Note: the PDK is modified. The flow below ran on ASAP7 with modified .lib files, in which the cells' delays, pin capacitances and power were randomly rescaled. The results are therefore not those of the original ASAP7. The other PDK files (.lef, .gds, wire RC) are unchanged.

--- src/rtl/dtcm_arbiter.sv ---
// Two-master round-robin arbiter in front of the DTCM controller command/response channel.
// Grants lock across command stalls; an in-order source-ID FIFO steers responses back to their issuer.
module dtcm_arbiter #(
  parameter int DW   = 32,
  parameter int AW   = 16,
  parameter int OSTD = 2
) (
  input  logic            clk,
  input  logic            rst,
  // master 0 (LSU)
  input  logic            m0_cmd_valid,
  output logic            m0_cmd_ready,
  input  logic            m0_cmd_read,
  input  logic [AW-1:0]   m0_cmd_addr,
  input  logic [DW-1:0]   m0_cmd_wdata,
  input  logic [DW/8-1:0] m0_cmd_wmask,
  output logic            m0_rsp_valid,
  input  logic            m0_rsp_ready,
  output logic [DW-1:0]   m0_rsp_rdata,
  // master 1 (DMA / debug)
  input  logic            m1_cmd_valid,
  output logic            m1_cmd_ready,
  input  logic            m1_cmd_read,
  input  logic [AW-1:0]   m1_cmd_addr,
  input  logic [DW-1:0]   m1_cmd_wdata,
  input  logic [DW/8-1:0] m1_cmd_wmask,
  output logic            m1_rsp_valid,
  input  logic            m1_rsp_ready,
  output logic [DW-1:0]   m1_rsp_rdata,
  // DTCM controller side
  output logic            s_cmd_valid,
  input  logic            s_cmd_ready,
  output logic            s_cmd_read,
  output logic [AW-1:0]   s_cmd_addr,
  output logic [DW-1:0]   s_cmd_wdata,
  output logic [DW/8-1:0] s_cmd_wmask,
  input  logic            s_rsp_valid,
  output logic            s_rsp_ready,
  input  logic [DW-1:0]   s_rsp_rdata
);

  // Handshake: a transfer happens on valid && ready in the same cycle; the
  // source holds valid and payload stable until the transfer happens.

  localparam int PW = (OSTD > 1) ? $clog2(OSTD) : 1;
  localparam int CW = $clog2(OSTD + 1);

  logic            r_rr_ptr;
  logic            r_lock;
  logic            r_lock_id;
  logic [OSTD-1:0] r_id_mem;
  logic [PW-1:0]   r_wr_ptr;
  logic [PW-1:0]   r_rd_ptr;
  logic [CW-1:0]   r_count;

  logic w_grant_valid;
  logic w_grant;
  logic w_sel_valid;
  logic w_full;
  logic w_empty;
  logic w_head;
  logic w_cmd_hs;
  logic w_rsp_hs;

  function automatic logic [PW-1:0] ptr_inc(input logic [PW-1:0] p);
    if (OSTD == 1) return '0;
    return (p == PW'(OSTD - 1)) ? '0 : p + 1'b1;
  endfunction

  // A locked grant wins over everything so a stalled command is never swapped out.
  always_comb begin
    w_grant_valid = 1'b0;
    w_grant       = 1'b0;
    if (r_lock) begin
      w_grant_valid = 1'b1;
      w_grant       = r_lock_id;
    end else if (m0_cmd_valid && m1_cmd_valid) begin
      w_grant_valid = 1'b1;
      w_grant       = r_rr_ptr;
    end else if (m0_cmd_valid) begin
      w_grant_valid = 1'b1;
      w_grant       = 1'b0;
    end else if (m1_cmd_valid) begin
      w_grant_valid = 1'b1;
      w_grant       = 1'b1;
    end
  end

  assign w_full      = (r_count == CW'(OSTD));
  assign w_empty     = (r_count == '0);
  assign w_sel_valid = w_grant ? m1_cmd_valid : m0_cmd_valid;

  // Outputs are forced low while rst is high, including the async-assert window.
  assign s_cmd_valid  = !rst && w_grant_valid && w_sel_valid && !w_full;
  assign s_cmd_read   = w_grant ? m1_cmd_read  : m0_cmd_read;
  assign s_cmd_addr   = w_grant ? m1_cmd_addr  : m0_cmd_addr;
  assign s_cmd_wdata  = w_grant ? m1_cmd_wdata : m0_cmd_wdata;
  assign s_cmd_wmask  = w_grant ? m1_cmd_wmask : m0_cmd_wmask;
  assign m0_cmd_ready = !rst && w_grant_valid && !w_grant && s_cmd_ready && !w_full;
  assign m1_cmd_ready = !rst && w_grant_valid &&  w_grant && s_cmd_ready && !w_full;

  assign w_head       = r_id_mem[r_rd_ptr];
  assign m0_rsp_valid = !rst && s_rsp_valid && !w_empty && !w_head;
  assign m1_rsp_valid = !rst && s_rsp_valid && !w_empty &&  w_head;
  assign m0_rsp_rdata = s_rsp_rdata;
  assign m1_rsp_rdata = s_rsp_rdata;
  assign s_rsp_ready  = !rst && !w_empty && (w_head ? m1_rsp_ready : m0_rsp_ready);

  assign w_cmd_hs = s_cmd_valid && s_cmd_ready;
  assign w_rsp_hs = s_rsp_valid && s_rsp_ready;

  always_ff @(posedge clk or posedge rst) begin
    if (rst) begin
      r_rr_ptr  <= 1'b0;
      r_lock    <= 1'b0;
      r_lock_id <= 1'b0;
      r_id_mem  <= '0;
      r_wr_ptr  <= '0;
      r_rd_ptr  <= '0;
      r_count   <= '0;
    end else begin
      if (w_cmd_hs) begin
        r_lock             <= 1'b0;
        r_rr_ptr           <= ~w_grant;
        r_id_mem[r_wr_ptr] <= w_grant;
        r_wr_ptr           <= ptr_inc(r_wr_ptr);
      end else if (s_cmd_valid && !s_cmd_ready) begin
        r_lock    <= 1'b1;
        r_lock_id <= w_grant;
      end
      if (w_rsp_hs) begin
        r_rd_ptr <= ptr_inc(r_rd_ptr);
      end
      case ({w_cmd_hs, w_rsp_hs})
        2'b10:   r_count <= r_count + 1'b1;
        2'b01:   r_count <= r_count - 1'b1;
        default: r_count <= r_count;
      endcase
    end
  end

endmodule

--- config.mk ---
export PLATFORM = asap7
export DESIGN_NAME = dtcm_arbiter
export DESIGN_NICKNAME = d
export VERILOG_FILES = /design/src/rtl/dtcm_arbiter.sv
export SDC_FILE = /design/constraint.sdc
export NUM_CORES = 1
export LEC_CHECK = 0
export BC_NLDM_LIB_FILES = /design/modified/asap7sc7p5t_AO_RVT_FF_nldm_211120.lib /design/modified/asap7sc7p5t_INVBUF_RVT_FF_nldm_220122.lib /design/modified/asap7sc7p5t_OA_RVT_FF_nldm_211120.lib /design/modified/asap7sc7p5t_SIMPLE_RVT_FF_nldm_211120.lib /design/modified/asap7sc7p5t_SEQ_RVT_FF_nldm_220123.lib
export BUFFER_PORTS_ARGS = -buffer_cell BUFx2_ASAP7_75t_R
export CORE_UTILIZATION = 33
export CORNER = BC
export DETAILED_ROUTE_END_ITERATION = 8
export PLACE_DENSITY = 0.92
export REMOVE_ABC_BUFFERS = 1
export SETUP_SLACK_MARGIN = 10.0
export SYNTH_ARGS = -nofsm -noshare
export SYNTH_HDL_FRONTEND = slang
export SYNTH_SLANG_ARGS = --single-unit
export TNS_END_PERCENT = 5
--- constraint.sdc ---
# times in ps, capacitances in fF
create_clock -name clk -period 155 [get_ports clk]
set_input_delay 0 -clock clk [delete_from_list [all_inputs] [get_ports clk]]
set_output_delay 0 -clock clk [all_outputs]
set_load 1 [all_outputs]
--- asap7_excerpts/config.mk ---
# From asap7/config.mk (excerpt)
# The design's config.mk overrides what is set with ?=.
export DONT_USE_CELLS          = *x1p*_ASAP7* *xp*_ASAP7*
export DONT_USE_CELLS          += SDF* ICG*
export PLACE_DENSITY ?= 0.60
export MIN_ROUTING_LAYER       ?= M2
export MIN_CLK_ROUTING_LAYER   ?= M4
export MAX_ROUTING_LAYER       ?= M7
--- asap7_excerpts/tech.lef ---
# From asap7/lef/asap7_tech_1x_201209.lef (excerpt)
LAYER M1
  TYPE ROUTING ;
  DIRECTION VERTICAL ;
  PITCH 0.036 ;
  WIDTH 0.018 ;
END M1
LAYER M2
  TYPE ROUTING ;
  DIRECTION HORIZONTAL ;
  WIDTH 0.018 ;
  PITCH 0.045 0.036 ;
END M2
LAYER M3
  TYPE ROUTING ;
  DIRECTION VERTICAL ;
  PITCH 0.036 ;
  WIDTH 0.018 ;
END M3
LAYER M4
  TYPE ROUTING ;
  DIRECTION HORIZONTAL ;
  PITCH 0.048 ;
  WIDTH 0.024 ;
END M4
LAYER M5
  TYPE ROUTING ;
  DIRECTION VERTICAL ;
  PITCH 0.048 ;
  WIDTH 0.024 ;
END M5
LAYER M6
  TYPE ROUTING ;
  DIRECTION HORIZONTAL ;
  PITCH 0.064 ;
  WIDTH 0.032 ;
END M6
LAYER M7
  TYPE ROUTING ;
  DIRECTION VERTICAL ;
  PITCH 0.064 ;
  WIDTH 0.032 ;
  TYPE ROUTING ;
  DIRECTION VERTICAL ;
END M7
# From asap7/lef/asap7sc7p5t_28_R_1x_220121a.lef (excerpt)
SITE asap7sc7p5t
  CLASS CORE ;
  SIZE 0.054 BY 0.270 ;
END asap7sc7p5t
--- asap7_excerpts/setRC.tcl ---
# From asap7/setRC.tcl (excerpt)
# kohm/um and fF/um, for estimates until the routed wires are extracted.
set_layer_rc -layer M2 -resistance 4.62311E-02 -capacitance 1.84542E-01
set_layer_rc -layer M3 -resistance 3.63251E-02 -capacitance 1.53955E-01
set_layer_rc -layer M4 -resistance 2.03083E-02 -capacitance 1.89434E-01
set_layer_rc -layer M5 -resistance 1.93005E-02 -capacitance 1.71593E-01
set_layer_rc -layer M6 -resistance 1.18619E-02 -capacitance 1.76146E-01
set_layer_rc -layer M7 -resistance 1.25311E-02 -capacitance 1.47030E-01
set_wire_rc -signal -resistance 3.23151E-02 -capacitance 1.73323E-01
set_wire_rc -clock -resistance 5.13971E-02 -capacitance 1.44549E-01
--- asap7_excerpts/modified/cells.lib ---
/* modified .lib: these are not the original PDK's values */
/* An excerpt, not the whole library; the values are the modified ones that the flow read. Cells:
   for some kinds of gate, the type with the most instances after synthesis (run 1). Some cells of
   the worst setup path after synthesis (run 1) are included. Some of that path's arcs have their
   delay table, with only the index points near the path's slews and loads. Where several tables fit
   an arc's edges, the slowest sets its delay; tables that set no delay on this path are left out.
   Further tables are examples, with their first few index points only. All files have the units and
   conditions of the first. Other cells, attributes and tables are omitted. */
/* /design/modified/asap7sc7p5t_AO_RVT_FF_nldm_211120.lib (modified) */
library (asap7sc7p5t_AO_RVT_FF_nldm_211120) {
  delay_model : table_lookup;
  capacitive_load_unit (1,ff);
  leakage_power_unit : "1pW";
  time_unit : "1ps";
  voltage_unit : "1V";
  input_threshold_pct_fall : 50;
  input_threshold_pct_rise : 50;
  nom_voltage : 0.77;
  output_threshold_pct_fall : 50;
  output_threshold_pct_rise : 50;
  slew_lower_threshold_pct_fall : 10;
  slew_lower_threshold_pct_rise : 10;
  slew_upper_threshold_pct_fall : 90;
  slew_upper_threshold_pct_rise : 90;
  lu_table_template (delay_template_7x7_x1) {
    variable_1 : input_net_transition;
    variable_2 : total_output_net_capacitance;
  }
  power_lut_template (power_template_7x7_x1) {
    variable_1 : input_transition_time;
    variable_2 : total_output_net_capacitance;
  }
  cell (AO21x1_ASAP7_75t_R) {
    area : 0.08748;
    leakage_power () {
      value : 71.3531;
    }
    pin (Y) {
      direction : output;
      function : "(A1 * A2) + (B)";
      timing () {
        related_pin : "A2";
        timing_sense : positive_unate;
        timing_type : combinational;
        cell_rise (delay_template_7x7_x1) {
          index_1 ("5, 10");
          index_2 ("1.44, 2.88, 5.76");
          values ( \
            "8.35671, 10.6748, 15.0619", \
            "9.14297, 11.4634, 15.8533" \
          );
        }
      }
      internal_power () {
        related_pin : "B";
        when : "(!A1 * !A2)";
        rise_power (power_template_7x7_x1) {
          index_1 ("5, 10");
          index_2 ("0.72, 1.44, 2.88");
          values ( \
            "0.124563, 0.130423, 0.135505", \
            "0.118582, 0.123404, 0.128664" \
          );
        }
      }
    }
    pin (A1) {
      direction : input;
      capacitance : 0.558007;
      rise_capacitance : 0.558007;
      fall_capacitance : 0.550437;
    }
    pin (A2) {
      direction : input;
      capacitance : 0.570756;
      rise_capacitance : 0.570756;
      fall_capacitance : 0.570601;
    }
    pin (B) {
      direction : input;
      capacitance : 0.571017;
      rise_capacitance : 0.564136;
      fall_capacitance : 0.571017;
    }
  }
}
/* /design/modified/asap7sc7p5t_INVBUF_RVT_FF_nldm_220122.lib (modified) */
library (asap7sc7p5t_INVBUF_RVT_FF_nldm_211120) {
  lu_table_template (delay_template_7x7_x1) {
    variable_1 : input_net_transition;
    variable_2 : total_output_net_capacitance;
  }
  power_lut_template (power_template_7x7_x1) {
    variable_1 : input_transition_time;
    variable_2 : total_output_net_capacitance;
  }
  cell (BUFx2_ASAP7_75t_R) {
    area : 0.0729;
    leakage_power () {
      value : 124.379;
    }
    pin (Y) {
      direction : output;
      function : "A";
      internal_power () {
        related_pin : "A";
        rise_power (power_template_7x7_x1) {
          index_1 ("5, 10");
          index_2 ("1.44, 2.88, 5.76");
          values ( \
            "0.207282, 0.216742, 0.226782", \
            "0.201078, 0.209315, 0.218873" \
          );
        }
      }
    }
    pin (A) {
      direction : input;
      capacitance : 0.582812;
      rise_capacitance : 0.582812;
      fall_capacitance : 0.582473;
    }
  }
  cell (BUFx6f_ASAP7_75t_R) {
    area : 0.1458;
    pin (Y) {
      direction : output;
      function : "A";
      timing () {
        related_pin : "A";
        timing_sense : positive_unate;
        timing_type : combinational;
        cell_fall (delay_template_7x7_x1) {
          index_1 ("5, 10");
          index_2 ("2.88, 5.76, 11.52");
          values ( \
            "6.99726, 7.9758, 9.62022", \
            "8.01906, 8.99046, 10.647" \
          );
        }
      }
    }
    pin (A) {
      direction : input;
      capacitance : 1.34649;
      rise_capacitance : 1.34649;
      fall_capacitance : 1.34292;
    }
  }
  cell (INVx1_ASAP7_75t_R) {
    area : 0.04374;
    leakage_power () {
      value : 40.1179;
    }
    pin (Y) {
      direction : output;
      function : "!A";
    }
    pin (A) {
      direction : input;
      capacitance : 0.519624;
      rise_capacitance : 0.519595;
      fall_capacitance : 0.519624;
    }
  }
  cell (INVx3_ASAP7_75t_R) {
    area : 0.0729;
    pin (Y) {
      direction : output;
      function : "!A";
      timing () {
        related_pin : "A";
        timing_sense : negative_unate;
        timing_type : combinational;
        cell_fall (delay_template_7x7_x1) {
          index_1 ("10, 20");
          index_2 ("1.44, 2.88, 5.76");
          values ( \
            "3.76006, 4.98463, 6.92918", \
            "4.66519, 6.34251, 8.90844" \
          );
        }
      }
    }
    pin (A) {
      direction : input;
      capacitance : 1.48918;
      rise_capacitance : 1.48859;
      fall_capacitance : 1.48918;
    }
  }
}
/* /design/modified/asap7sc7p5t_OA_RVT_FF_nldm_211120.lib (modified) */
library (asap7sc7p5t_OA_RVT_FF_nldm_211120) {
  lu_table_template (delay_template_7x7_x1) {
    variable_1 : input_net_transition;
    variable_2 : total_output_net_capacitance;
  }
  cell (OA211x2_ASAP7_75t_R) {
    area : 0.11664;
    pin (Y) {
      direction : output;
      function : "(A1 * B * C) + (A2 * B * C)";
      timing () {
        related_pin : "C";
        timing_sense : positive_unate;
        timing_type : combinational;
        when : "(A1 * A2 * B)";
        cell_fall (delay_template_7x7_x1) {
          index_1 ("5, 10");
          index_2 ("1.44, 2.88");
          values ( \
            "27.6866, 30.6491", \
            "29.244, 32.2201" \
          );
        }
      }
    }
    pin (A1) {
      direction : input;
      capacitance : 0.579048;
      rise_capacitance : 0.574204;
      fall_capacitance : 0.579048;
    }
    pin (A2) {
      direction : input;
      capacitance : 0.610348;
      rise_capacitance : 0.609972;
      fall_capacitance : 0.610348;
    }
    pin (B) {
      direction : input;
      capacitance : 0.467608;
      rise_capacitance : 0.467608;
      fall_capacitance : 0.460411;
    }
    pin (C) {
      direction : input;
      capacitance : 0.478569;
      rise_capacitance : 0.478569;
      fall_capacitance : 0.469882;
    }
  }
  cell (OA21x2_ASAP7_75t_R) {
    area : 0.10206;
    leakage_power () {
      value : 94.7144;
    }
    pin (Y) {
      direction : output;
      function : "(A1 * B) + (A2 * B)";
    }
    pin (A1) {
      direction : input;
      capacitance : 0.661642;
      rise_capacitance : 0.652828;
      fall_capacitance : 0.661642;
    }
    pin (A2) {
      direction : input;
      capacitance : 0.693884;
      rise_capacitance : 0.693884;
      fall_capacitance : 0.69381;
    }
    pin (B) {
      direction : input;
      capacitance : 0.680863;
      rise_capacitance : 0.680863;
      fall_capacitance : 0.6733;
    }
  }
}
/* /design/modified/asap7sc7p5t_SIMPLE_RVT_FF_nldm_211120.lib (modified) */
library (asap7sc7p5t_SIMPLE_RVT_FF_nldm_250407) {
  lu_table_template (delay_template_7x7) {
    variable_1 : input_net_transition;
    variable_2 : total_output_net_capacitance;
  }
  power_lut_template (power_template_7x7) {
    variable_1 : input_transition_time;
    variable_2 : total_output_net_capacitance;
  }
  cell (AND2x2_ASAP7_75t_R) {
    area : 0.08748;
    cell_leakage_power : 86.82;
    leakage_power () {
      value : 86.82;
    }
    pin (Y) {
      direction : output;
      function : "(A * B)";
      timing () {
        related_pin : "A";
        timing_sense : positive_unate;
        timing_type : combinational;
        cell_rise (delay_template_7x7) {
          index_1 ("5, 10, 20");
          index_2 ("1.44, 2.88, 5.76");
          values ( \
            "9.82207, 11.5039, 14.4051", \
            "10.4777, 12.1579, 15.0552", \
            "11.6477, 13.3368, 16.2427" \
          );
        }
      }
      internal_power () {
        related_pin : "B";
        rise_power (power_template_7x7) {
          index_1 ("5, 10");
          index_2 ("1.44, 2.88, 5.76");
          values ( \
            "0.525501, 0.54305, 0.55994", \
            "0.517555, 0.532894, 0.551494" \
          );
        }
      }
    }
    pin (A) {
      direction : input;
      capacitance : 0.627735;
      rise_capacitance : 0.627735;
      fall_capacitance : 0.615202;
    }
    pin (B) {
      direction : input;
      capacitance : 0.640482;
      rise_capacitance : 0.639514;
      fall_capacitance : 0.640482;
    }
  }
  cell (NAND2x1_ASAP7_75t_R) {
    area : 0.08748;
    cell_leakage_power : 102.232;
    leakage_power () {
      value : 102.232;
    }
    pin (Y) {
      direction : output;
      function : "(!A) + (!B)";
      timing () {
        related_pin : "A";
        timing_sense : negative_unate;
        timing_type : combinational;
        cell_rise (delay_template_7x7) {
          index_1 ("5, 10, 20");
          index_2 ("0.72, 1.44, 2.88");
          values ( \
            "4.26522, 5.36646, 7.50712", \
            "5.16669, 6.27451, 8.42974", \
            "6.76187, 8.08, 10.3202" \
          );
        }
      }
    }
    pin (A) {
      direction : input;
      capacitance : 1.12214;
      rise_capacitance : 1.12214;
      fall_capacitance : 1.08712;
    }
    pin (B) {
      direction : input;
      capacitance : 1.12377;
      rise_capacitance : 1.1221;
      fall_capacitance : 1.12377;
    }
  }
  cell (NOR2x1_ASAP7_75t_R) {
    area : 0.08748;
    cell_leakage_power : 39.9094;
    leakage_power () {
      value : 39.9094;
    }
    pin (Y) {
      direction : output;
      function : "(!A * !B)";
      timing () {
        related_pin : "B";
        timing_sense : negative_unate;
        timing_type : combinational;
        cell_rise (delay_template_7x7) {
          index_1 ("5, 10");
          index_2 ("0.72, 1.44");
          values ( \
            "4.83816, 6.42766", \
            "5.95411, 7.63838" \
          );
        }
      }
    }
    pin (A) {
      direction : input;
      capacitance : 1.24196;
      rise_capacitance : 1.20013;
      fall_capacitance : 1.24196;
    }
    pin (B) {
      direction : input;
      capacitance : 1.25878;
      rise_capacitance : 1.25878;
      fall_capacitance : 1.25654;
    }
  }
  cell (OR3x1_ASAP7_75t_R) {
    area : 0.08748;
    cell_leakage_power : 53.877;
    leakage_power () {
      value : 53.877;
    }
    pin (Y) {
      direction : output;
      function : "(A) + (B) + (C)";
      timing () {
        related_pin : "A";
        timing_sense : positive_unate;
        timing_type : combinational;
        cell_fall (delay_template_7x7) {
          index_1 ("10, 20");
          index_2 ("0.72, 1.44, 2.88");
          values ( \
            "13.6537, 15.4676, 18.4919", \
            "15.6761, 17.4885, 20.513" \
          );
        }
      }
    }
    pin (A) {
      direction : input;
      capacitance : 0.666769;
      rise_capacitance : 0.666769;
      fall_capacitance : 0.665516;
    }
    pin (B) {
      direction : input;
      capacitance : 0.625451;
      rise_capacitance : 0.613489;
      fall_capacitance : 0.625451;
    }
    pin (C) {
      direction : input;
      capacitance : 0.659193;
      rise_capacitance : 0.645826;
      fall_capacitance : 0.659193;
    }
  }
  cell (TIEHIx1_ASAP7_75t_R) {
    area : 0.04374;
    cell_leakage_power : 0.752416;
    leakage_power () {
      value : 0.752416;
    }
    pin (H) {
      direction : output;
      function : "1";
    }
  }
  cell (XNOR2x1_ASAP7_75t_R) {
    area : 0.17496;
    cell_leakage_power : 193.18;
    leakage_power () {
      value : 193.18;
    }
    pin (Y) {
      direction : output;
      function : "(A * B) + (!A * !B)";
      timing () {
        related_pin : "B";
        timing_sense : positive_unate;
        timing_type : combinational;
        when : "A";
        cell_rise (delay_template_7x7) {
          index_1 ("5, 10, 20");
          index_2 ("0.72, 1.44");
          values ( \
            "12.89, 14.1914", \
            "13.7228, 15.0202", \
            "15.2726, 16.5838" \
          );
        }
      }
    }
    pin (A) {
      direction : input;
      capacitance : 1.56353;
      rise_capacitance : 1.52202;
      fall_capacitance : 1.56353;
    }
    pin (B) {
      direction : input;
      capacitance : 1.58029;
      rise_capacitance : 1.567;
      fall_capacitance : 1.58029;
    }
  }
}
/* /design/modified/asap7sc7p5t_SEQ_RVT_FF_nldm_220123.lib (modified) */
library (asap7sc7p5t_SEQ_RVT_FF_nldm_220123) {
  lu_table_template (delay_template_7x7) {
    variable_1 : input_net_transition;
    variable_2 : total_output_net_capacitance;
  }
  cell (DFFASRHQNx1_ASAP7_75t_R) {
    area : 0.37908;
    leakage_power () {
      value : 177.324;
    }
    pin (QN) {
      direction : output;
      function : "IQN";
      timing () {
        related_pin : "CLK";
        timing_sense : non_unate;
        timing_type : rising_edge;
        cell_rise (delay_template_7x7) {
          index_1 ("5, 10");
          index_2 ("2.88, 5.76");
          values ( \
            "25.931, 31.3507", \
            "26.7867, 32.2053" \
          );
        }
      }
    }
    pin (CLK) {
      direction : input;
      capacitance : 0.56353;
      rise_capacitance : 0.56353;
      fall_capacitance : 0.563313;
    }
    pin (D) {
      direction : input;
      capacitance : 0.69824;
      rise_capacitance : 0.69824;
      fall_capacitance : 0.694972;
    }
    pin (RESETN) {
      direction : input;
      capacitance : 0.899258;
      rise_capacitance : 0.899258;
      fall_capacitance : 0.896339;
    }
    pin (SETN) {
      direction : input;
      capacitance : 1.3042;
      rise_capacitance : 1.30156;
      fall_capacitance : 1.3042;
    }
    ff (IQN,IQNN) {
      clear : "!SETN";
      clocked_on : "CLK";
      next_state : "!D";
      preset : "!RESETN";
    }
  }
}
Results with the modified .lib:
# Word level (Yosys, flattened, before mapping)

Index checks and enable logic that the tools add are counted.
W data, S select, Z words.

Divide/modulo/power cells: 0
Shift operators: 0
Add/subtract/negate cells: 4
Bitwise gates (word level): 2
$lt $le $gt $ge: 3
Reductions and logical operators: 30
Mux-type cells: 23
Equal/unequal tests: 3
Multipliers: 0

Operators by type and width:

| kind                  | count |
|---|---|
| $mux W32              | 1 |
| $logic_and A1 B1 Y1   | 20 |
| $mux W1               | 17 |
| $mux W16              | 1 |
| $logic_not A1 Y1      | 6 |
| $eq A2 B2 Y1 const B  | 2 |
| $lt A1 B2 Y1 const B  | 2 |
| $mux W4               | 1 |
| $pmux W2 S2           | 1 |
| $reduce_bool A2 Y1    | 2 |
| $add A1 B1 Y1 const B | 2 |
| $add A2 B1 Y2 const B | 1 |
| $bwmux W2             | 1 |
| $eq A2 B1 Y1 const B  | 1 |
| $logic_not A2 Y1      | 1 |
| $not A1 Y1            | 2 |
| $reduce_and A2 Y1     | 1 |
| $sub A2 B1 Y2 const B | 1 |
| $demux W1 S1          | 1 |
| $ge A1 B1 Y1 const B  | 1 |

Bits in read-only memories: 0
Output and inout port bits: 123
Bits in writable memories: 0
Register bits: 9
Word-level logic and storage cells: 72
Latch bits: 0
Memories kept: 0

# Logic depth before layout (Yosys ltp)

Gate-level depths: netlist (run 1).

Depth after elaboration: 10
Gate-level depth with buffers: 7
Depth with buffers taken out: 6

# Worst setup path after synthesis (run 1)

OpenSTA, ideal clock, no wires.

Path type: register -> register
Start: register r_lock
End: register r_count[1]
Clock period less this slack: 119.8 ps
Cell stages (with the launch flop): 8
Slack: 35.2 ps
Buffers on the path: 1
Arrival: 111.4 ps
Cell sequence: DFFASRHQNx1 > INVx3 > OA211x2 > OR3x1 > BUFx6f > NOR2x1 > AO21x1 > XNOR2x1

Cells in the longest elaborated chain, start to end: 7
Elaborated cells on any way between the ends: 11

RTL lines:

| element                                                  | line   | source |
|---|---|---|
| from (decl)                                              | 49     | `logic r_lock;` |
| from (signal assigned)                                   | 115    | `r_lock <= 1'b0;` |
| from (signal assigned)                                   | 123    | `r_lock <= 1'b0;` |
| from (signal assigned)                                   | 128    | `r_lock <= 1'b1;` |
| $mux W1                                                  | 74     | `if (r_lock) begin` |
| $mux W1 / $logic_and A1 B1 Y1 (equally long branches)    | 91, 94 |  |
| $logic_and A1 B1 Y1 (*) (2 in a row)                     | 94     | `assign s_cmd_valid = !rst && w_grant_valid && w_sel_valid && !w_full;` |
| $logic_and A1 B1 Y1 (*)                                  | 109    | `assign w_cmd_hs = s_cmd_valid && s_cmd_ready;` |
| $eq A2 B1 Y1 / $eq A2 B2 Y1 (equally long branches)      | 134    | `case ({w_cmd_hs, w_rsp_hs})` |
| $pmux W2 S2 / $reduce_bool A2 Y1 (equally long branches) | -      |  |
| to (signal assigned)                                     | 135    | `2'b10: r_count <= r_count + 1'b1;` |
| to (signal assigned)                                     | 136    | `2'b01: r_count <= r_count - 1'b1;` |
| to (signal assigned)                                     | 137    | `default: r_count <= r_count;` |
| to (decl)                                                | 54     | `logic [CW-1:0] r_count;` |

Every way passes the cells marked *; elsewhere a longest branch is shown, timed or not.
A chain may end at the register's enable or synchronous reset.

# Final worst setup path (run 1)

Start: register r_rr_ptr
End: output s_cmd_addr[4]

Cells in the longest elaborated chain, start to end: 3

RTL lines:

| element                | line | source |
|---|---|---|
| from (decl)            | 48   | `logic r_rr_ptr;` |
| from (signal assigned) | 124  | `r_rr_ptr <= ~w_grant;` |
| $mux W1                | 77   | `end else if (m0_cmd_valid && m1_cmd_valid) begin` |
| $mux W1                | 74   |  |
| $mux W16               | 96   | `assign s_cmd_addr = w_grant ? m1_cmd_addr : m0_cmd_addr;` |
| to (decl)              | 34   | `output logic [AW-1:0] s_cmd_addr,` |

Every way passes these cells.

# Use of the excerpt's cells after synthesis (run 1)

Cells by type:

| cell type       | count | area (um^2) |
|---|---|---|
| BUFx2           | 76    | 5.540 |
| AND2x2          | 59    | 5.161 |
| AO21x1          | 58    | 5.074 |
| DFFASRHQNx1     | 9     | 3.412 |
| NOR2x1          | 6     | 0.525 |
| INVx1           | 6     | 0.262 |
| OR3x1           | 5     | 0.437 |
| OA21x2          | 4     | 0.408 |
| NAND2x1         | 4     | 0.350 |
| OA211x2         | 3     | 0.350 |
| XNOR2x1         | 2     | 0.350 |
| BUFx6f          | 1     | 0.146 |
| INVx3           | 1     | 0.073 |
| TIEHIx1         | 1     | 0.044 |
| other types (9) | 11    | 1.443 |
| all cells       | 246   | 23.576 |

# Slew, load and delay along the worst setup path after synthesis (run 1)

OpenSTA, ideal clock, no wires.

Path type: register -> register
Launch clock arrival: 0.0 ps

Arcs:

| cell type   | pins      | edges        | input slew (ps) | fanout | output load (fF) | cell delay (ps) |
|---|---|---|---|---|---|---|
| DFFASRHQNx1 | CLK to QN | rise to rise | 0.0             | 4      | 3.89             | 27.0 |
| INVx3       | A to Y    | rise to fall | 18.6            | 3      | 1.80             | 4.9 |
| OA211x2     | C to Y    | fall to fall | 5.8             | 2      | 1.33             | 27.7 |
| OR3x1       | A to Y    | fall to fall | 11.2            | 1      | 1.34             | 15.5 |
| BUFx6f      | A to Y    | fall to fall | 8.3             | 9      | 8.08             | 9.3 |
| NOR2x1      | B to Y    | fall to rise | 6.2             | 1      | 0.57             | 4.8 |
| AO21x1      | A2 to Y   | rise to rise | 7.8             | 1      | 1.57             | 9.0 |
| XNOR2x1     | B to Y    | rise to rise | 7.2             | 1      | 0.70             | 13.2 |

Arrival: 111.4 ps
Data required time: 146.6 ps
Slack: 35.2 ps

Results with the modified .lib:
==> results.json, run 1 <==
{
  "crit_chain": "AND2x2 -> OR3x1 -> OA21x2 -> BUFx3 -> AND2x2 -> AO21x1 -> BUFx2",
  "power.internal_mw": 0.868,
  "crit_cells": 7,
  "area_delta_synth_final_pct": 41.6,
  "yosys_warnings": 1,
  "first_pass_iters": 3,
  "cts_sinks": 9,
  "p_leak_nw": 22.8,
  "cts_max_path_buffers": 2,
  "wl_mm": 1.17,
  "hold_class": "input pin to output port",
  "initial_core_util_pct": 33.4,
  "power_mw": 1.55,
  "hold_viol_final": 0,
  "slowest_stage": "DFFASRHQNx1",
  "cts_htree_levels": 1,
  "synthArstFlopShare_pct": 100,
  "die_area_sq_um": 109,
  "period_needed_ps": 140,
  "path_class": "register to output port",
  "place_inst": 415,
  "cap_violations": 0,
  "routedWlPerCell_um": 2.78,
  "grt_pass1_vias": 2471,
  "diodes": 0,
  "layoutNonFillerInstCount": 421,
  "root_buffer": "BUFx2",
  "drt-initial-drc-count": 39,
  "vias": 2549,
  "required_ps": 155,
  "cp_common_cell": "AND2x2",
  "synth_flop_cell": "DFFASRHQNx1",
  "power_density_nw_per_um2": 46600,
  "syn_area_sq_um": 23.6,
  "cts-buffers-inserted": 3,
  "synth_area_leaders": "BUFx2, AND2x2, AO21x1",
  "rsz0062_at_grt": "false",
  "track_usage_pct": 12.4,
  "start_kind": "register",
  "cts_resized": 0,
  "status": "finished, final reports clean",
  "maxClockFrequency_ghz": 7.12,
  "arrival_ps": 140,
  "globalRoute.totalOverflow": 0,
  "power_frac_comb_pct": 85.7,
  "drc_errors": 0,
  "rows": 31,
  "slew_headroom_pct": 85.9,
  "worstHoldPathCells": 0,
  "via_per_inst": 6.05,
  "final_max_slew_viol_count": 0,
  "dp_hpwl_mm": 1.08,
  "fin_skew_ps": 1.12,
  "clock_latency_ps": 17,
  "p_sw_mw": 0.686,
  "yosysMostFrequentCell": "BUFx2",
  "nFillCells": 372,
  "path_buf_inv": 2,
  "cpLargestDelayFamily": "simple AND/OR/NAND/NOR gates",
  "synth_cell_types": 23,
  "die_width_um": 10.5,
  "final_util_pct": 47.3,
  "seq_area_sq_um": 3.41,
  "avgSynthCellArea_sq_um": 0.0958,
  "netlist_instances": 246,
  "setup_viol": 0,
  "synthTopCellsByCount": "BUFx2, AND2x2, AO21x1",
  "io_buffers": 172,
  "ios": 269,
  "die_h_um": 10.5,
  "core_region_area_sq_um": 70.5,
  "grt_pass1_wl_mm": 1.56,
  "ir_drop_v": 0.00971,
  "r2r_cells": 5,
  "grt_max_degree": 33,
  "clkPwrFrac_pct": 4.2,
  "post-route-period-util_pct": 90.6,
  "synth_top_area_cell": "BUFx2",
  "p_seq_share_pct": 10.1,
  "gp_congestion": 0.573,
  "nNetsFinal": 506,
  "cp_max_fo": 32,
  "yosysTopAreaCellShare_pct": 23.5,
  "synth-seq-cells": 9,
  "cts_tree": "built",
  "clkTransAtPathRegs_ps": 9,
  "worst_path_largest_cell_delay_ps": 25,
  "end_kind": "output port",
  "worst_pin_slew_ps": 45.3,
  "ys_seq_area_share_pct": 14.5,
  "ant_nets": 0,
  "multi_input_area_sq_um": 14.0,
  "switching_share_pct": 44.1,
  "final_layout_size_suffix_gt1_share_pct": 70.5
}
## sequential cells by signal, indices dropped and copies added (netlist names)
register and cells:
r_count 2, r_lock 1, r_rr_ptr 1, r_rd_ptr 1
r_wr_ptr 1, r_lock_id 1, r_id_mem 2
## path summary, 6_finish.rpt
check                                         endpoint  slack [ps]                    from
worst min register to register  r_count[1]$_DFFE_PP0P_          27  r_count[1]$_DFFE_PP0P_
worst max-delay path                     s_cmd_addr[4]          15    r_rr_ptr$_DFFE_PP0P_
max in group asynchronous           r_lock$_DFFE_PP0P_         142                     rst
min in group asynchronous         r_wr_ptr$_DFFE_PP0P_           5                     rst
worst max register to register  r_count[0]$_DFFE_PP0P_          18      r_lock$_DFFE_PP0P_
worst min-delay path                  m0_rsp_rdata[13]         0.3         s_rsp_rdata[13]
## cells by family after synthesis
group,after synthesis,synth area share [%]
buffers and inverters,85,25.8
AND/OR/NAND/NOR,76,28.3
AO/OA/AOI/OAI,70,27.7
flip-flops,9,14.5
XOR/XNOR,5,3.59
other,1,0.186
## power by group through the flow
stage          logic (mW)  clock network, mW  registers [mW]
4_1_cts              1.34             0.0652           0.157
5_1_grt              1.39             0.0685           0.160
3_5_place_dp         1.34                  0           0.158
3_3_place_gp         1.32                  0           0.155
6_report             1.33             0.0654           0.157
2_1_floorplan       0.871                  0           0.151
## through the flow
stage	hold WS (ps)	setup slack (ps)	area (sq um)	TNS, ps
2_1_floorplan	0	-6.39	18.2	-12.8
3_3_place_gp	0.523	23.5	32.9	0
3_5_place_dp	0.523	20.4	32.9	0
4_1_cts	0.523	16.9	33.4	0
5_1_grt	0.337	11.7	33.4	0
6_report	0.310	14.6	33.4	0
## cell type report
cell class	instances	share of cell area (%)
Multi-Input combinational cell	151	42.1
Timing Repair Buffer	178	39.1
Sequential cell	9	10.2
Tap cell	62	5.42
Inverter	8	1.18
Tie cell	9	1.18
Clock buffer	4	0.874
## placed cells by master (no fill, tap or decap)
cell / n
AND2x2: 59
AND3x1: 1
AND4x1: 1
AO211x2: 1
AO21x1: 58
AOI21x1: 1
BUFx2: 178
BUFx3: 4
DFFASRHQNx1: 9
INVx1: 6
INVx2: 1
INVx3: 1
NAND2x1: 4
NOR2x1: 6
OA211x2: 3
OA21x2: 4
OAI21x1: 3
OR3x1: 5
TIEHIx1: 9
XNOR2x1: 2
XNOR2x2: 1
XOR2x1: 1
XOR2x2: 1
## routing by layer
metal	up-vias	track usage (%)	wire length, um
M4	182	9.33	217
M7	-	2.73	31
M6	23	9.29	79
M3	236	12.8	266
M2	1080	14.4	216
M1	945	-	-
M5	83	21.8	359
## repair_timing
item / in CTS / in global routing
hold buffers: 2 / 0
setup buffers: 0 / 0
endpoints found under the hold margin: 10 / 0
(Power assumes the default switching activity.)
==> run 2, diff against run 1 <==
--- a/config.mk
+++ b/config.mk
@@ -6,11 +6,11 @@
 export NUM_CORES = 1
 export LEC_CHECK = 0
 export BC_NLDM_LIB_FILES = /design/modified/asap7sc7p5t_AO_RVT_FF_nldm_211120.lib /design/modified/asap7sc7p5t_INVBUF_RVT_FF_nldm_220122.lib /design/modified/asap7sc7p5t_OA_RVT_FF_nldm_211120.lib /design/modified/asap7sc7p5t_SIMPLE_RVT_FF_nldm_211120.lib /design/modified/asap7sc7p5t_SEQ_RVT_FF_nldm_220123.lib
-export BUFFER_PORTS_ARGS = -buffer_cell BUFx2_ASAP7_75t_R
-export CORE_UTILIZATION = 33
+export CORE_UTILIZATION = 45
 export CORNER = BC
 export DETAILED_ROUTE_END_ITERATION = 8
-export PLACE_DENSITY = 0.92
+export DONT_BUFFER_PORTS = 1
+export PLACE_DENSITY = 0.7
 export REMOVE_ABC_BUFFERS = 1
 export SETUP_SLACK_MARGIN = 10.0
 export SYNTH_ARGS = -nofsm -noshare
Results with the modified .lib:
==> run 2 against run 1 <==
  * Clock skew is 0.27 ps lower
  * Final cell count is 42% lower
  * First-iteration DRC count is 18% higher
  * Hold slack better by 0.058 ps
  * Maximum frequency is 2.7% higher
  * Combinational power is 26% lower
  * Via count is 23% lower
  * Critical path type unchanged
  * Final area is 37% lower
  * Sequential cell count stayed put
==> results.json, run 2 (synthesized netlist as in run 1, its figures left out) <==
{
  "power_density_nw_per_um2": 57900,
  "min_from": "s_rsp_rdata[17]",
  "required_ps": 155,
  "power.internal_mw": 0.608,
  "wl_mm": 1.05,
  "start_kind": "register",
  "path_class": "register to output port",
  "nFillCells": 273,
  "switching_share_pct": 49.6,
  "die_area_sq_um": 85.3,
  "worst_pin_slew_ps": 98.7,
  "end_kind": "output port",
  "p_seq_share_pct": 13.0,
  "nNetsFinal": 338,
  "clkPwrFrac_pct": 5.5,
  "r2r_cells": 5,
  "routed-wl-m3_um": 228,
  "cts-buffers-inserted": 3,
  "place_inst": 232,
  "period_needed_ps": 137,
  "gp_congestion": 0.620,
  "seq_area_sq_um": 3.41,
  "wl_m4_um": 209,
  "p_sw_mw": 0.599,
  "r2r-end": "r_count[0]$_DFFE_PP0P_",
  "post-route-period-util_pct": 88.2,
  "final_cell_mix": "AND2x2, AO21x1, BUFx2",
  "arrival_ps": 137,
  "dp_hpwl_um": 960,
  "ios": 269,
  "ir_drop_v": 0.00796,
  "initial_core_util_pct": 46.8,
  "io_buffers": 0,
  "reg2reg_from": "r_lock$_DFFE_PP0P_",
  "root_buffer": "BUFx2",
  "fin_hold_ws_ps": 0.369,
  "area_delta_synth_final_pct": -11.4,
  "layoutNonFillerInstCount": 243,
  "via_per_inst": 8.07,
  "vias": 1962,
  "dpl-instance-area_sq_um": 20.1,
  "track_usage_pct": 14.4,
  "top_regs": "r_count: 2 flops, r_id_mem: 2 flops",
  "rows": 26,
  "slew_headroom_pct": 69.1,
  "worstHoldPathCells": 0,
  "multi_input_area_sq_um": 14.0,
  "power_mw": 1.21,
  "cts_sinks": 9,
  "diodes": 0,
  "cts_max_path_buffers": 2,
  "cts_resized": 0,
  "m2Wirelength_um": 207,
  "whs_endpoint": "m1_rsp_rdata[17]",
  "die_h_um": 9.24,
  "final_max_slew_viol_count": 0,
  "drc_errors": 0,
  "core_region_area_sq_um": 50.4,
  "cts_htree_levels": 1,
  "first_pass_iters": 2,
  "grt_max_degree": 38,
  "setup_viol": 0,
  "rsz0062_at_grt": "false",
  "power_frac_comb_pct": 81.5,
  "status": "finished, final reports clean",
  "fin_skew_ps": 0.850,
  "maxClockFrequency_ghz": 7.32,
  "fin_area_sq_um": 20.9,
  "final_layout_size_suffix_gt1_share_pct": 44.5,
  "p_leak_nw": 12.5,
  "routedWlPerCell_um": 4.33,
  "cp_max_fo": 37,
  "grt_pass1_wl_mm": 1.37,
  "ant_nets": 0,
  "post-cts-setup-buffers": 0,
  "die_width_um": 9.24,
  "hold_viol_final": 0,
  "globalRoute.totalOverflow": 0,
  "cap_violations": 0,
  "drt-initial-drc-count": 46,
  "final_common_cell": "AND2x2",
  "hold_class": "input pin to output port",
  "clkTransAtPathRegs_ps": 9,
  "r2r_setup_slack_ps": 19,
  "final_util_pct": 41.4,
  "clock_latency_ps": 17,
  "grt_pass1_vias": 1805,
  "cts_tree": "built"
}
[run 2: changes by cell type in the layout (fill, tap and decap cells not counted), sizes merged]
cell / change
BUF: -168
[run 2: what timing repair did]
item	CTS	global route
hold buffers	7	0
endpoints found under the setup margin	0	0
endpoints found under the hold margin	11	0
[run 2: power by group through the flow]
stage | registers, mW | logic, mW | clock network, mW
after floorplan | 0.151 | 0.871 | 0
after global placement | 0.157 | 0.978 | 0
after detailed placement | 0.159 | 0.981 | 0
after CTS | 0.157 | 0.991 | 0.0666
after global routing | 0.161 | 1.03 | 0.0706
final | 0.157 | 0.985 | 0.0659
[run 2: worst max path at each step]
stage | startpoint | depth (start not counted) | end | slack [ps]
after detailed placement | r_lock$_DFFE_PP0P_ | 5 | r_count[0]$_DFFE_PP0P_ | 21
after global placement | r_lock$_DFFE_PP0P_ | 5 | r_count[0]$_DFFE_PP0P_ | 23
after floorplan | r_lock_id$_DFFE_PP0P_ | 3 | r_lock_id$_DFFE_PP0P_ | -6
after global routing | r_rr_ptr$_DFFE_PP0P_ | 5 | s_cmd_wdata[25] | 12
after CTS | r_lock$_DFFE_PP0P_ | 5 | s_cmd_wdata[25] | 20
final | r_lock$_DFFE_PP0P_ | 5 | s_cmd_wdata[25] | 18
[run 2: worst max-delay path, cell delays in order (launching register included)]
cell	delay, ps
DFFASRHQNx1	29
INVx3	6
OR3x1	11
OAI21x1	36
BUFx6f	21
AO21x1	12
[run 2: routing by layer]
layer	GRT usage [%]	vias up	share of wire (%)
M4	12.6	208	20
M6	6.47	8	4.1
M3	14.4	295	22
M2	17.2	790	20
M7	0	-	0
M5	28.4	51	35
M1	-	610	-
[run 2: per-stage QoR]
step,TNS [ps],worst slack [ps]
after floorplan,-12.8,-6.39
after global placement,0,23.2
after detailed placement,0,21.3
after CTS,0,19.7
after global routing,0,12.3
final,0,18.3
[run 2: area by class of cell]
class	instances	area share (%)
sequential	9	16.3
tie	9	1.89
tap	52	7.26
multi-input combinational	151	67.2
clock buffer	4	1.40
timing repair buffer	10	3.98
inverter	8	1.89
